===== src/rtl/pipe_hazard_ctrl.sv =====
// Stall/flush sequencer for the 5-stage pipeline: load-use, EX redirect and memory-wait handling,
// with a wait-timeout halt FSM and saturating stall/flush activity counters.
module pipe_hazard_ctrl #(
    parameter int unsigned MAX_WAIT = 16,
    parameter int unsigned CNT_W    = 32
) (
    input  logic             clk,
    input  logic             reset,
    input  logic [4:0]       id_rs1,
    input  logic [4:0]       id_rs2,
    input  logic             id_uses_rs1,
    input  logic             id_uses_rs2,
    input  logic [4:0]       ex_rd,
    input  logic             ex_memread,
    input  logic             ex_redirect,
    input  logic             mem_access,
    input  logic             mem_ready,
    output logic             pc_en,
    output logic             if_id_en,
    output logic             id_ex_en,
    output logic             ex_mem_en,
    output logic             mem_wb_en,
    output logic             if_id_flush,
    output logic             id_ex_flush,
    output logic             ex_mem_flush,
    output logic             mem_wb_flush,
    output logic             halted,
    output logic [CNT_W-1:0] stall_cnt,
    output logic [CNT_W-1:0] flush_cnt
);

    typedef enum logic [1:0] {
        StRun,
        StMemWait,
        StHalt
    } state_e;

    localparam logic [7:0] WaitLast = 8'(MAX_WAIT - 1);

    state_e           state_q, state_d;
    logic [7:0]       wait_q, wait_d;
    logic [CNT_W-1:0] stall_q, flush_q;
    logic             stall_inc, flush_inc;
    logic             memstall, loaduse;

    assign memstall = mem_access & ~mem_ready;
    assign loaduse  = ex_memread & (ex_rd != 5'd0) &
                      ((id_uses_rs1 & (id_rs1 == ex_rd)) | (id_uses_rs2 & (id_rs2 == ex_rd)));

    // Pipeline control: one priority chain shared by RUN and MEM_WAIT.
    always_comb begin
        pc_en        = 1'b1;
        if_id_en     = 1'b1;
        id_ex_en     = 1'b1;
        ex_mem_en    = 1'b1;
        mem_wb_en    = 1'b1;
        if_id_flush  = 1'b0;
        id_ex_flush  = 1'b0;
        ex_mem_flush = 1'b0;
        mem_wb_flush = 1'b0;
        halted       = 1'b0;
        stall_inc    = 1'b0;
        flush_inc    = 1'b0;

        if (reset) begin
            pc_en        = 1'b0;
            if_id_en     = 1'b0;
            id_ex_en     = 1'b0;
            ex_mem_en    = 1'b0;
            mem_wb_en    = 1'b0;
            if_id_flush  = 1'b1;
            id_ex_flush  = 1'b1;
            ex_mem_flush = 1'b1;
            mem_wb_flush = 1'b1;
        end else if (state_q == StHalt) begin
            pc_en     = 1'b0;
            if_id_en  = 1'b0;
            id_ex_en  = 1'b0;
            ex_mem_en = 1'b0;
            mem_wb_en = 1'b0;
            halted    = 1'b1;
        end else if (memstall) begin
            // Freeze everything up to EX/MEM; the waiting access drains a bubble into MEM/WB.
            pc_en        = 1'b0;
            if_id_en     = 1'b0;
            id_ex_en     = 1'b0;
            ex_mem_en    = 1'b0;
            mem_wb_flush = 1'b1;
            stall_inc    = 1'b1;
        end else if (ex_redirect) begin
            if_id_flush = 1'b1;
            id_ex_flush = 1'b1;
            flush_inc   = 1'b1;
        end else if (loaduse) begin
            pc_en       = 1'b0;
            if_id_en    = 1'b0;
            id_ex_flush = 1'b1;
            stall_inc   = 1'b1;
        end
    end

    always_comb begin
        state_d = state_q;
        wait_d  = wait_q;
        case (state_q)
            StRun: begin
                if (memstall) begin
                    state_d = StMemWait;
                    wait_d  = 8'd1;
                end else begin
                    wait_d = 8'd0;
                end
            end
            StMemWait: begin
                // Ready, or a dropped access, both release back to RUN.
                if (!memstall) begin
                    state_d = StRun;
                    wait_d  = 8'd0;
                end else if (wait_q == WaitLast) begin
                    state_d = StHalt;
                end else begin
                    wait_d = wait_q + 8'd1;
                end
            end
            StHalt: state_d = StHalt;
            default: begin
                state_d = StRun;
                wait_d  = 8'd0;
            end
        endcase
    end

    always_ff @(posedge clk) begin
        if (reset) begin
            state_q <= StRun;
            wait_q  <= 8'd0;
            stall_q <= '0;
            flush_q <= '0;
        end else begin
            state_q <= state_d;
            wait_q  <= wait_d;
            if (stall_inc && (stall_q != {CNT_W{1'b1}})) begin
                stall_q <= stall_q + CNT_W'(1);
            end
            if (flush_inc && (flush_q != {CNT_W{1'b1}})) begin
                flush_q <= flush_q + CNT_W'(1);
            end
        end
    end

    assign stall_cnt = stall_q;
    assign flush_cnt = flush_q;

endmodule


===== config.mk =====
export PLATFORM = ihp-sg13g2
export DESIGN_NAME = pipe_hazard_ctrl
export DESIGN_NICKNAME = d
export VERILOG_FILES = /design/src/rtl/pipe_hazard_ctrl.sv
export SDC_FILE = /design/constraint.sdc
export NUM_CORES = 1
export LEC_CHECK = 0
export ABC_AREA = 1
export BUFFER_PORTS_ARGS = -buffer_cell sg13g2_buf_2
export CORE_MARGIN = 35
export CORE_UTILIZATION = 50
export DETAILED_ROUTE_END_ITERATION = 8
export PLACE_DENSITY = 0.85
export SKIP_CTS_REPAIR_TIMING = 1
export SLEW_MARGIN = 10
export SYNTH_ARGS = -nofsm -noshare
export SYNTH_HDL_FRONTEND = slang
export SYNTH_SLANG_ARGS = --single-unit

===== constraint.sdc =====
create_clock -name clk -period 2.6 [get_ports clk]
set_input_delay 0.39 -clock clk [delete_from_list [all_inputs] [get_ports clk]]
set_output_delay 0.39 -clock clk [all_outputs]
set_load 0.005 [all_outputs]

==> impl_metrics.csv, run 1 <==
group,metric,value,unit
status,status,"complete, but fails checks",
status,violations,"max-fanout violations",
cts,cts_tree,"done",
power_and_ir_drop,powerDensity,238,mW/mm²
power_and_ir_drop,clkPwrFrac,30.3,%
critical_path,path_max_fanout,8,
power_and_ir_drop,peakVddDrop,2.85,mV
yosys,netlist_area,0.00832,mm²
placed_design,dp_hpwl,15300,µm
floorplanning,fp.dieW,199,µm
yosys,ys.warnings.count,1,
timing,finalSetupViolCount,0,
route,vias_per_cell,5.51,
yosys,ys_types,25,
timing,min_period_over_period,96.8,%
cts,clkTransAtPathRegs,0.03,ns
power_and_ir_drop,sw_frac_of_total,17.3,%
timing,drv_fanout,1,
cts,htreeDepth,4,
route,wl_per_cell,22.9,µm
finish,drive_gt1_share,19.7,%
finish,final_cell_mix,"nand2_1 (112), buf_2 (107), buf_1 (82)",
cts,cts_buffers,17,
placed_design,placed_cells,801,
cts,cts_max_path_buffers,2,
floorplanning,boundaryPins,97,
finish,final_common_cell,"nand2_1",
finish,area_growth,30.4,%
timing,slew_violations,0,
grt,antenna_found_initial,0,
timing,worst_slew_pin_slew,0.275,ns
flow_run,cap_violations,0,
finish,nets,888,
route,firstDrtPassIters,4,
timing,timing.fmax,397,MHz
route,drtIter0Drc,304,
finish,fillers,788,
critical_path,end_kind,"flop",
power_and_ir_drop,power,0.00259,W
floorplanning,core,0.0160,mm²
timing,hold_viol_final,0,
grt,grt_pass1_vias,4373,
cts,root_buffer,"buf_4",
power_and_ir_drop,p_leak,387,nW
yosys,syn_area_per_cell,13.7,µm²
floorplanning,tap_cells,0,
yosys,synth_seq_cells,74,
timing,skew,0.00403,ns
placed_design,io_buffer_count,96,
grt,globalRoute.totalOverflow,0,
critical_path,cp.arrival,2.72,ns
timing,fin_hold_ws,0.313,ns
cts,cts_sinks,74,
critical_path,required,2.80,ns
placed_design,pre_cts_ws,-0.0324,ns
power_and_ir_drop,power.switching,0.000449,W
finish,antennaDiodeCount,0,
floorplanning,rows,33,
route,vias,4784,
power_and_ir_drop,comb_power_share,7.9,%
yosys,yosysSeqAreaShare,43.6,%
finish,final_cells,869,
hold_path,hold_path_class,"reg -> reg",
route,ant_nets,0,
critical_path,crit_type,"reg -> reg",
floorplanning,die_y,199,µm
timing,rsz0062_at_grt,"true",
floorplanning,dieArea,0.0396,mm²
floorplanning,initial_utilization,51.9,%
placed_design,gp_congestion,0.522,
critical_path,cp-start-kind,"flop",
cts,clock_latency,0.33,ns
route,drc,0,
power_and_ir_drop,p_int,0.00214,W
grt,grtUsageTotal,6.22,%
timing,max_slew_margin,89.0,%
power_and_ir_drop,p_seq_share,61.9,%
timing,period_needed,2.52,ns
route,routed_wl,19900,µm
grt,grt_max_degree,17,
grt,grt_pass1_wl,28800,µm
yosys,postSynthCellCount,609,
timing,setup_ws,0.0835,ns
==> final cells by class <==
type	instances	area (µm²)	area share (%)
Sequential cell	74	3630	33.5
Timing Repair Buffer	199	1770	16.3
Tie cell	74	537	4.95
Clock inverter	6	32.7	0.301
Multi-Input combinational cell	433	4120	38.0
Inverter	66	363	3.34
Clock buffer	17	392	3.61
==> worst max-delay path: stages (launching register included) <==
cell and delay [ns]:
dfrbpq_2 0.19, nand2_2 0.06, nor3_2 0.11, nand4_1 0.17
nor3_2 0.15, nand4_1 0.19, nor3_2 0.14, nand4_1 0.16
nor3_2 0.15, nand4_1 0.26, nor3_2 0.15, nand4_1 0.17
buf_2 0.14, nand2_2 0.09, buf_8 0.11, nand2_1 0.06
a21oi_1 0.07
==> cells in the mapped netlist <==
cell type / n / share of area [%]
a21o_1: 2 / 0.31
a21oi_1: 53 / 5.8
a221oi_1: 2 / 0.35
and2_1: 2 / 0.22
and3_1: 3 / 0.46
buf_1: 26 / 2.3
buf_2: 8 / 0.87
buf_4: 1 / 0.17
dfrbpq_1: 74 / 44
inv_1: 66 / 4.3
nand2_1: 117 / 10
nand2_2: 1 / 0.13
nand2b_1: 6 / 0.65
nand3_1: 59 / 6.4
nand4_1: 22 / 2.9
nor2_1: 50 / 4.4
nor2_2: 1 / 0.13
nor2b_1: 30 / 3.3
nor3_1: 17 / 1.9
nor3_2: 16 / 3.1
nor4_1: 4 / 0.52
o21ai_1: 5 / 0.55
tiehi: 1 / 0.087
xnor2_1: 40 / 7.0
xor2_1: 3 / 0.52
==> cell families (layout without fill, tap and decap cells) <==
group	after synthesis	count (layout)	synth area share [%]
xor+xnor	43	43	7.50
buf+inv	101	288	7.63
flops	74	74	43.6
simple gates	328	328	34.2
compound gates	62	62	6.98
other cells	1	74	0.0872
==> path summary, 6_finish.rpt <==
path | from | endpoint | slack, ns | cells past startpoint
worst min register to register | wait_q[3] | wait_q[3] | 0.31 | 2
worst min-delay path | wait_q[3] | wait_q[3] | 0.31 | 2
worst max register to register | stall_cnt[0] | stall_cnt[8] | 0.08 | 16
worst max-delay path | stall_cnt[0] | stall_cnt[8] | 0.08 | 16
==> sequential cells by signal (all words and copies together), names as in the netlist <==
name	cells
flush_cnt	32
state_q	2
stall_cnt	32
wait_q	8
==> metrics by stage <==
step | cell area, µm² | util [%] | TNS (ns)
after floorplan | 8850 | - | 0
after detailed placement | 9890 | 61.6 | -0.0330
after CTS | 10300 | 64.3 | -0.0658
final | 10900 | 67.7 | 0
after global routing | 10900 | 67.7 | -4.04
after global placement | 9890 | 61.6 | 0
==> routing by layer <==
metal	part of all wire, %	track usage [%]	wire [µm]	vias to the layer above
Metal4	4.5	0	904	4
Metal5	0.13	0	25	-
Metal3	36	8.26	7180	170
Metal1	-	-	-	2474
Metal2	59	17.7	11800	2136
==> power groups by stage <==
stage	logic, W	clock network (W)	registers [W]
floorplan	0.000114	0	0.00161
finish	0.000203	0.000783	0.00160
detailed placement	0.000189	0	0.00162
global route	0.000228	0.000835	0.00160
global placement	0.000181	0	0.00162
CTS	0.000190	0.000794	0.00160
Power figures use the tool's default switching activity.
==> inputs of run 2 (changes only) <==
--- a/config.mk
+++ b/config.mk
@@ -7,11 +7,12 @@
 export LEC_CHECK = 0
 export ABC_AREA = 1
 export BUFFER_PORTS_ARGS = -buffer_cell sg13g2_buf_2
+export CELL_PAD_IN_SITES_DETAIL_PLACEMENT = 0
+export CELL_PAD_IN_SITES_GLOBAL_PLACEMENT = 1
 export CORE_MARGIN = 35
-export CORE_UTILIZATION = 50
+export CORE_UTILIZATION = 43
 export DETAILED_ROUTE_END_ITERATION = 8
-export PLACE_DENSITY = 0.85
-export SKIP_CTS_REPAIR_TIMING = 1
+export PLACE_DENSITY = 0.93
 export SLEW_MARGIN = 10
 export SYNTH_ARGS = -nofsm -noshare
 export SYNTH_HDL_FRONTEND = slang
==> run 2 against run 1 <==
The run still ends with max-fanout violations unresolved. Setup slack improved by 0.054 ns. Sequential power is essentially flat. Cell count fell by 2.2%. Clock skew is 0.0015 ns higher. Non-clock buffer count down 19. Register-to-register slack better by 0.05 ns.
==> impl_metrics.csv, run 2 (synthesis results as in run 1) <==
group,metric,value,unit
cts,cts_hold_buf,0,
grt,grt_max_degree,17,
cts,cts_max_path_buffers,2,
flow_run,cap_violations,0,
finish,fillers,1055,
route,drc,0,
cts,clkTransAtPathRegs,0.03,ns
finish,final_cell_mix,"nand2_1 (113), buf_2 (101), tiehi (74)",
timing,fin_hold_ws,0.308,ns
timing,slew_violations,0,
critical_path,required,2.77,ns
critical_path,cp.arrival,2.63,ns
cts,cts_buffers,17,
route,wl_metal4,530,µm
route,drtIter0Drc,245,
grt,grt_pass1_wl,28400,µm
placed_design,gp_congestion,0.511,
critical_path,cp-start-kind,"flop",
grt,antenna_found_initial,0,
critical_path,crit_chain,"nand2_2, nor3_2, nand4_1, nor3_2, nand4_1, nor3_2, nand4_1, nor3_2, nand4_1, nor3_2, nand4_1, buf_4, buf_2, buf_1, nand3_1, a21oi_1",
route,ant_nets,0,
timing,finalSetupViolCount,0,
finish,drive_gt1_share,18.7,%
timing,min_period_over_period,94.7,%
floorplanning,dieArea,0.0437,mm²
route,routed_wl,18900,µm
finish,nets,869,
status,status,"complete, but fails checks",
route,firstDrtPassIters,4,
power_and_ir_drop,p_leak,548,nW
finish,final_common_cell,"nand2_1",
timing,period_needed,2.46,ns
critical_path,crit_type,"reg -> reg",
power_and_ir_drop,peakVddDrop,5.34,mV
cts,clock_latency,0.29,ns
finish,area_growth,32.1,%
grt,globalRoute.totalOverflow,0,
finish,antennaDiodeCount,0,
placed_design,dp_hpwl,15100,µm
timing,drv_fanout,1,
cts,htreeDepth,4,
timing,hold_viol_final,0,
critical_path,end_kind,"flop",
timing,max_slew_margin,89.0,%
cts,cts_sinks,74,
placed_design,io_buffer_count,96,
route,wl_per_cell,22.2,µm
timing,worst_slew_pin_slew,0.276,ns
cts,cts_tree,"done",
floorplanning,tap_cells,0,
critical_path,cp_slowest_cell,"dfrbpq_2",
power_and_ir_drop,power,0.00312,W
hold_path,hold_path_class,"reg -> reg",
floorplanning,boundaryPins,97,
route,metal2_length,11300,µm
floorplanning,rows,36,
floorplanning,die_y,209,µm
floorplanning,fp.dieW,209,µm
grt,grtUsageTotal,5.57,%
grt,grt_pass1_vias,4257,
critical_path,slowest_delay,0.21,ns
timing,timing.fmax,406,MHz
status,violations,"max-fanout violations",
floorplanning,initial_utilization,44.1,%
route,vias_per_cell,5.26,
route,dr_wl_metal3,7000,µm
critical_path,path_max_fanout,8,
floorplanning,core,0.0189,mm²
cts,root_buffer,"buf_8",
route,vias,4474,
timing,skew,0.00551,ns
power_and_ir_drop,powerDensity,284,mW/mm²
-- run 2: power breakdown --
part / total [W] / switching [W] / internal, W
clock: 0.00132 / 0.000391 / 0.000926
combinational: 0.000193 / 0.000107 / 0.0000858
sequential: 0.00161 / 0.0000231 / 0.00158
-- run 2: final cells by class --
| cell class | instances | area [µm²] | share of cell area, % |
|---|---|---|---|
| clock inverters | 6 | 32.7 | 0.297 |
| repair buffers | 180 | 1570 | 14.3 |
| inverters | 66 | 367 | 3.33 |
| flip-flops and latches | 74 | 3630 | 33.1 |
| tie cells | 74 | 537 | 4.89 |
| multi-input cells | 433 | 4100 | 37.3 |
| clock buffers | 17 | 749 | 6.82 |
-- run 2: final timing paths --
check / start / to / slack [ns] / cells after the start
worst max-delay path: stall_cnt[1] / stall_cnt[11] / 0.14 / 16
worst min-delay path: wait_q[2] / wait_q[2] / 0.31 / 2
worst max register to register: stall_cnt[1] / stall_cnt[11] / 0.14 / 16
worst min register to register: wait_q[2] / wait_q[2] / 0.31 / 2
-- run 2: metrics by stage --
| stage | instance area (µm²) | setup TNS (ns) | util, % | setup slack [ns] | instances |
|---|---|---|---|---|---|
| final | 11000 | 0 | 58.2 | 0.137 | 850 |
| after global placement | 9960 | 0 | 52.7 | 0.177 | 810 |
| after CTS | 10700 | 0 | 56.9 | 0.0748 | 833 |
| after floorplan | 8850 | 0 | - | 0.279 | 682 |
| after detailed placement | 9960 | 0 | 52.7 | 0.0927 | 810 |
| after global routing | 11000 | -1.70 | 58.2 | -0.0812 | 850 |
-- run 2: what timing repair did --
| action | 4_1_cts | 5_1_grt |
|---|---|---|
| setup buffers | 0 | 17 |
| resized for setup | 0 | 27 |
| endpoints found under the setup margin | 0 | 59 |
-- run 2: worst max-delay path: cells and delay by family, from the launching register on --
family | cells | cell delay [ns]
flops | 1 | 0.21
buf+inv | 3 | 0.35
compound gates | 1 | 0.06
simple gates | 12 | 1.71
-- run 2: layer usage --
metal | vias up | track usage, % | share of wire, %
Metal3 | 109 | 7.73 | 37
Metal1 | 2447 | - | -
Metal4 | 4 | 0.0682 | 2.8
Metal2 | 1914 | 15.3 | 60
Metal5 | - | 0 | 0.16
==> inputs of run 3 (changes only) <==
==> constraint.sdc (replaced) <==
create_clock -name clk -period 2.4 [get_ports clk]
set_input_delay 0.36 -clock clk [delete_from_list [all_inputs] [get_ports clk]]
set_output_delay 0.36 -clock clk [all_outputs]
set_load 0.005 [all_outputs]
==> run 3 against run 2 <==
Clock power is 8% higher. Highest routed layer is now Metal4. Die area did not move. Critical path type unchanged. Sequential share of layout area shrank 2.2 points. Setup slack got worse by 0.19 ns. Cell count increased by 5.1%. Sequential cell count unchanged. Register-to-register slack got worse by 0.19 ns. The flow finishes with violations (max-fanout violations, negative setup slack).
==> impl_metrics.csv, run 3 (synthesis results as in run 1) <==
group,metric,value,unit
status,status,"complete, but fails checks",
status,violations,"max-fanout violations, negative setup slack",
critical_path,worst_r2r_startpoint,"flush_cnt[1]",
critical_path,rrSetupSlack,-0.05,ns
critical_path,crit_path_start,"flush_cnt[1]",
placed_design,gp_congestion,0.511,
cts,clock_latency,0.29,ns
finish,fillers,993,
placed_design,placed_cells,816,
finish,finalInstanceArea,0.0118,mm²
hold_path,holdPathStages,2,
critical_path,r2r.worst_path.cells,16,
placed_design,pre_cts_ws,-0.0972,ns
hold_path,hold_path_class,"reg -> reg",
power_and_ir_drop,p_int,0.00283,W
flow_run,cap_violations,0,
critical_path,crit_type,"reg -> reg",
cts,cts_tree,"done",
power_and_ir_drop,powerDensity,289,mW/mm²
timing,worst_slew_pin_slew,0.283,ns
critical_path,slowest_delay,0.20,ns
critical_path,crit_chain,"nand3_1, nor3_2, nand4_1, nor3_2, nand4_1, nor3_2, nand4_1, nor3_2, nand4_1, buf_1, nor3_2, nand4_1, buf_2, nand2_1, nand2_1, nor2_1",
timing,period_needed,2.45,ns
timing,max_slew_margin,88.7,%
placed_design,io_buffer_count,96,
timing,finalSetupViolCount,3,
hold_path,min_to,"wait_q[2]",
route,metal2_length,11700,µm
timing,tns,-0.0788,ns
finish,final_cell_mix,"buf_2 (108), buf_1 (96), nand2_1 (79)",
floorplanning,rows,36,
timing,timing.fmax,408,MHz
floorplanning,fp.dieW,209,µm
critical_path,cp-start-kind,"flop",
finish,nets,912,
route,ant_nets,0,
cts,cts_hold_buf,0,
route,wl_metal4,1050,µm
grt,grtUsageTotal,5.82,%
critical_path,cp.arrival,2.62,ns
power_and_ir_drop,p_leak,518,nW
cts,cts_max_path_buffers,2,
timing,rsz0062_at_grt,"true",
route,dr_wl_metal3,7490,µm
timing,skew,0.00447,ns
timing,min_period_over_period,102,%
cts,cts_sinks,74,
floorplanning,boundaryPins,97,
route,firstDrtPassIters,5,
floorplanning,tap_cells,0,
cts,htreeDepth,4,
route,routed_wl,20200,µm
route,vias_per_cell,5.40,
timing,hold_viol_final,0,
timing,setup_ws,-0.0514,ns
hold_path,min_from,"wait_q[2]",
grt,antenna_found_initial,0,
finish,final_common_cell,"buf_2",
cts,cts_buffers,17,
cts,root_buffer,"buf_8",
floorplanning,core,0.0189,mm²
power_and_ir_drop,comb_power_share,7.0,%
grt,globalRoute.totalOverflow,0,
grt,grt_pass1_vias,4488,
critical_path,reg2reg_to,"flush_cnt[30]",
placed_design,dp_hpwl,15300,µm
power_and_ir_drop,power.switching,0.000578,W
placed_design,dpl_cell_area,0.0100,mm²
timing,slew_violations,0,
critical_path,cp_slowest_cell,"dfrbpq_2",
route,vias,4818,
floorplanning,die_y,209,µm
power_and_ir_drop,clkPwrFrac,42.0,%
finish,final_cells,893,
power_and_ir_drop,sw_frac_of_total,17.0,%
route,drtIter0Drc,225,
grt,grt_pass1_wl,29900,µm
finish,fin_util,62.4,%
route,wl_per_cell,22.7,µm
finish,antennaDiodeCount,0,
critical_path,required,2.57,ns
finish,area_growth,41.4,%
critical_path,end_kind,"flop",
power_and_ir_drop,p_seq_share,51.0,%
route,drc,0,
cts,clkTransAtPathRegs,0.03,ns
timing,drv_fanout,1,
critical_path,path_max_fanout,4,
floorplanning,dieArea,0.0437,mm²
grt,grt_max_degree,17,
power_and_ir_drop,peakVddDrop,19.6,mV
finish,drive_gt1_share,25.6,%
floorplanning,initial_utilization,44.1,%
run 3: through the flow:
step           hold WS (ns)  total power [W]
6_report              0.311          0.00340
5_1_grt               0.332          0.00351
4_1_cts               0.308          0.00340
3_5_place_dp          0.300          0.00196
3_3_place_gp          0.290          0.00195
2_1_floorplan         0.279          0.00187
run 3: per-layer routing:
layer	part of all wire (%)	GRT usage, %
Metal3	37	8.20
Metal5	0	0
Metal2	58	15.7
Metal4	5.2	0.185
run 3: worst max path at each step:
stage | depth (start not counted) | slack (ns) | end
detailed placement | 16 | -0.1 | stall_cnt[11]
floorplan | 17 | 0.08 | flush_cnt[25]
global placement | 16 | 0.02 | stall_cnt[10]
global route | 16 | -0.28 | flush_cnt[30]
CTS | 16 | -0.01 | flush_cnt[13]
finish | 16 | -0.05 | flush_cnt[30]
run 3: timing repair:
item                       CTS  global route
setup endpoints to repair   32            63
resized for setup           14            96
pin swaps                   16            46
cloned                       0             0
setup buffers               24            39
run 3: final cells by class:
class,instances,area [µm²],share of cell area [%]
Tie cell,74,537,4.56
Clock inverter,6,32.7,0.277
Sequential cell,74,3630,30.9
Timing Repair Buffer,223,2130,18.1
Inverter,66,361,3.07
Multi-Input combinational cell,433,4330,36.8
Clock buffer,17,749,6.37
run 3: power groups by stage:
stage	sequential, W	clock (W)	combinational (W)
global placement	0.00175	0	0.000203
finish	0.00174	0.00143	0.000240
CTS	0.00174	0.00145	0.000213
detailed placement	0.00175	0	0.000208
floorplan	0.00175	0	0.000124
global route	0.00174	0.00151	0.000267
run 3: critical path, delay by kind of cell, from the launching register on:
kind                   cells  cell delay [ns]
AND/OR/NAND/NOR           14             1.86
flip-flops                 1             0.20
buffers and inverters      2             0.25
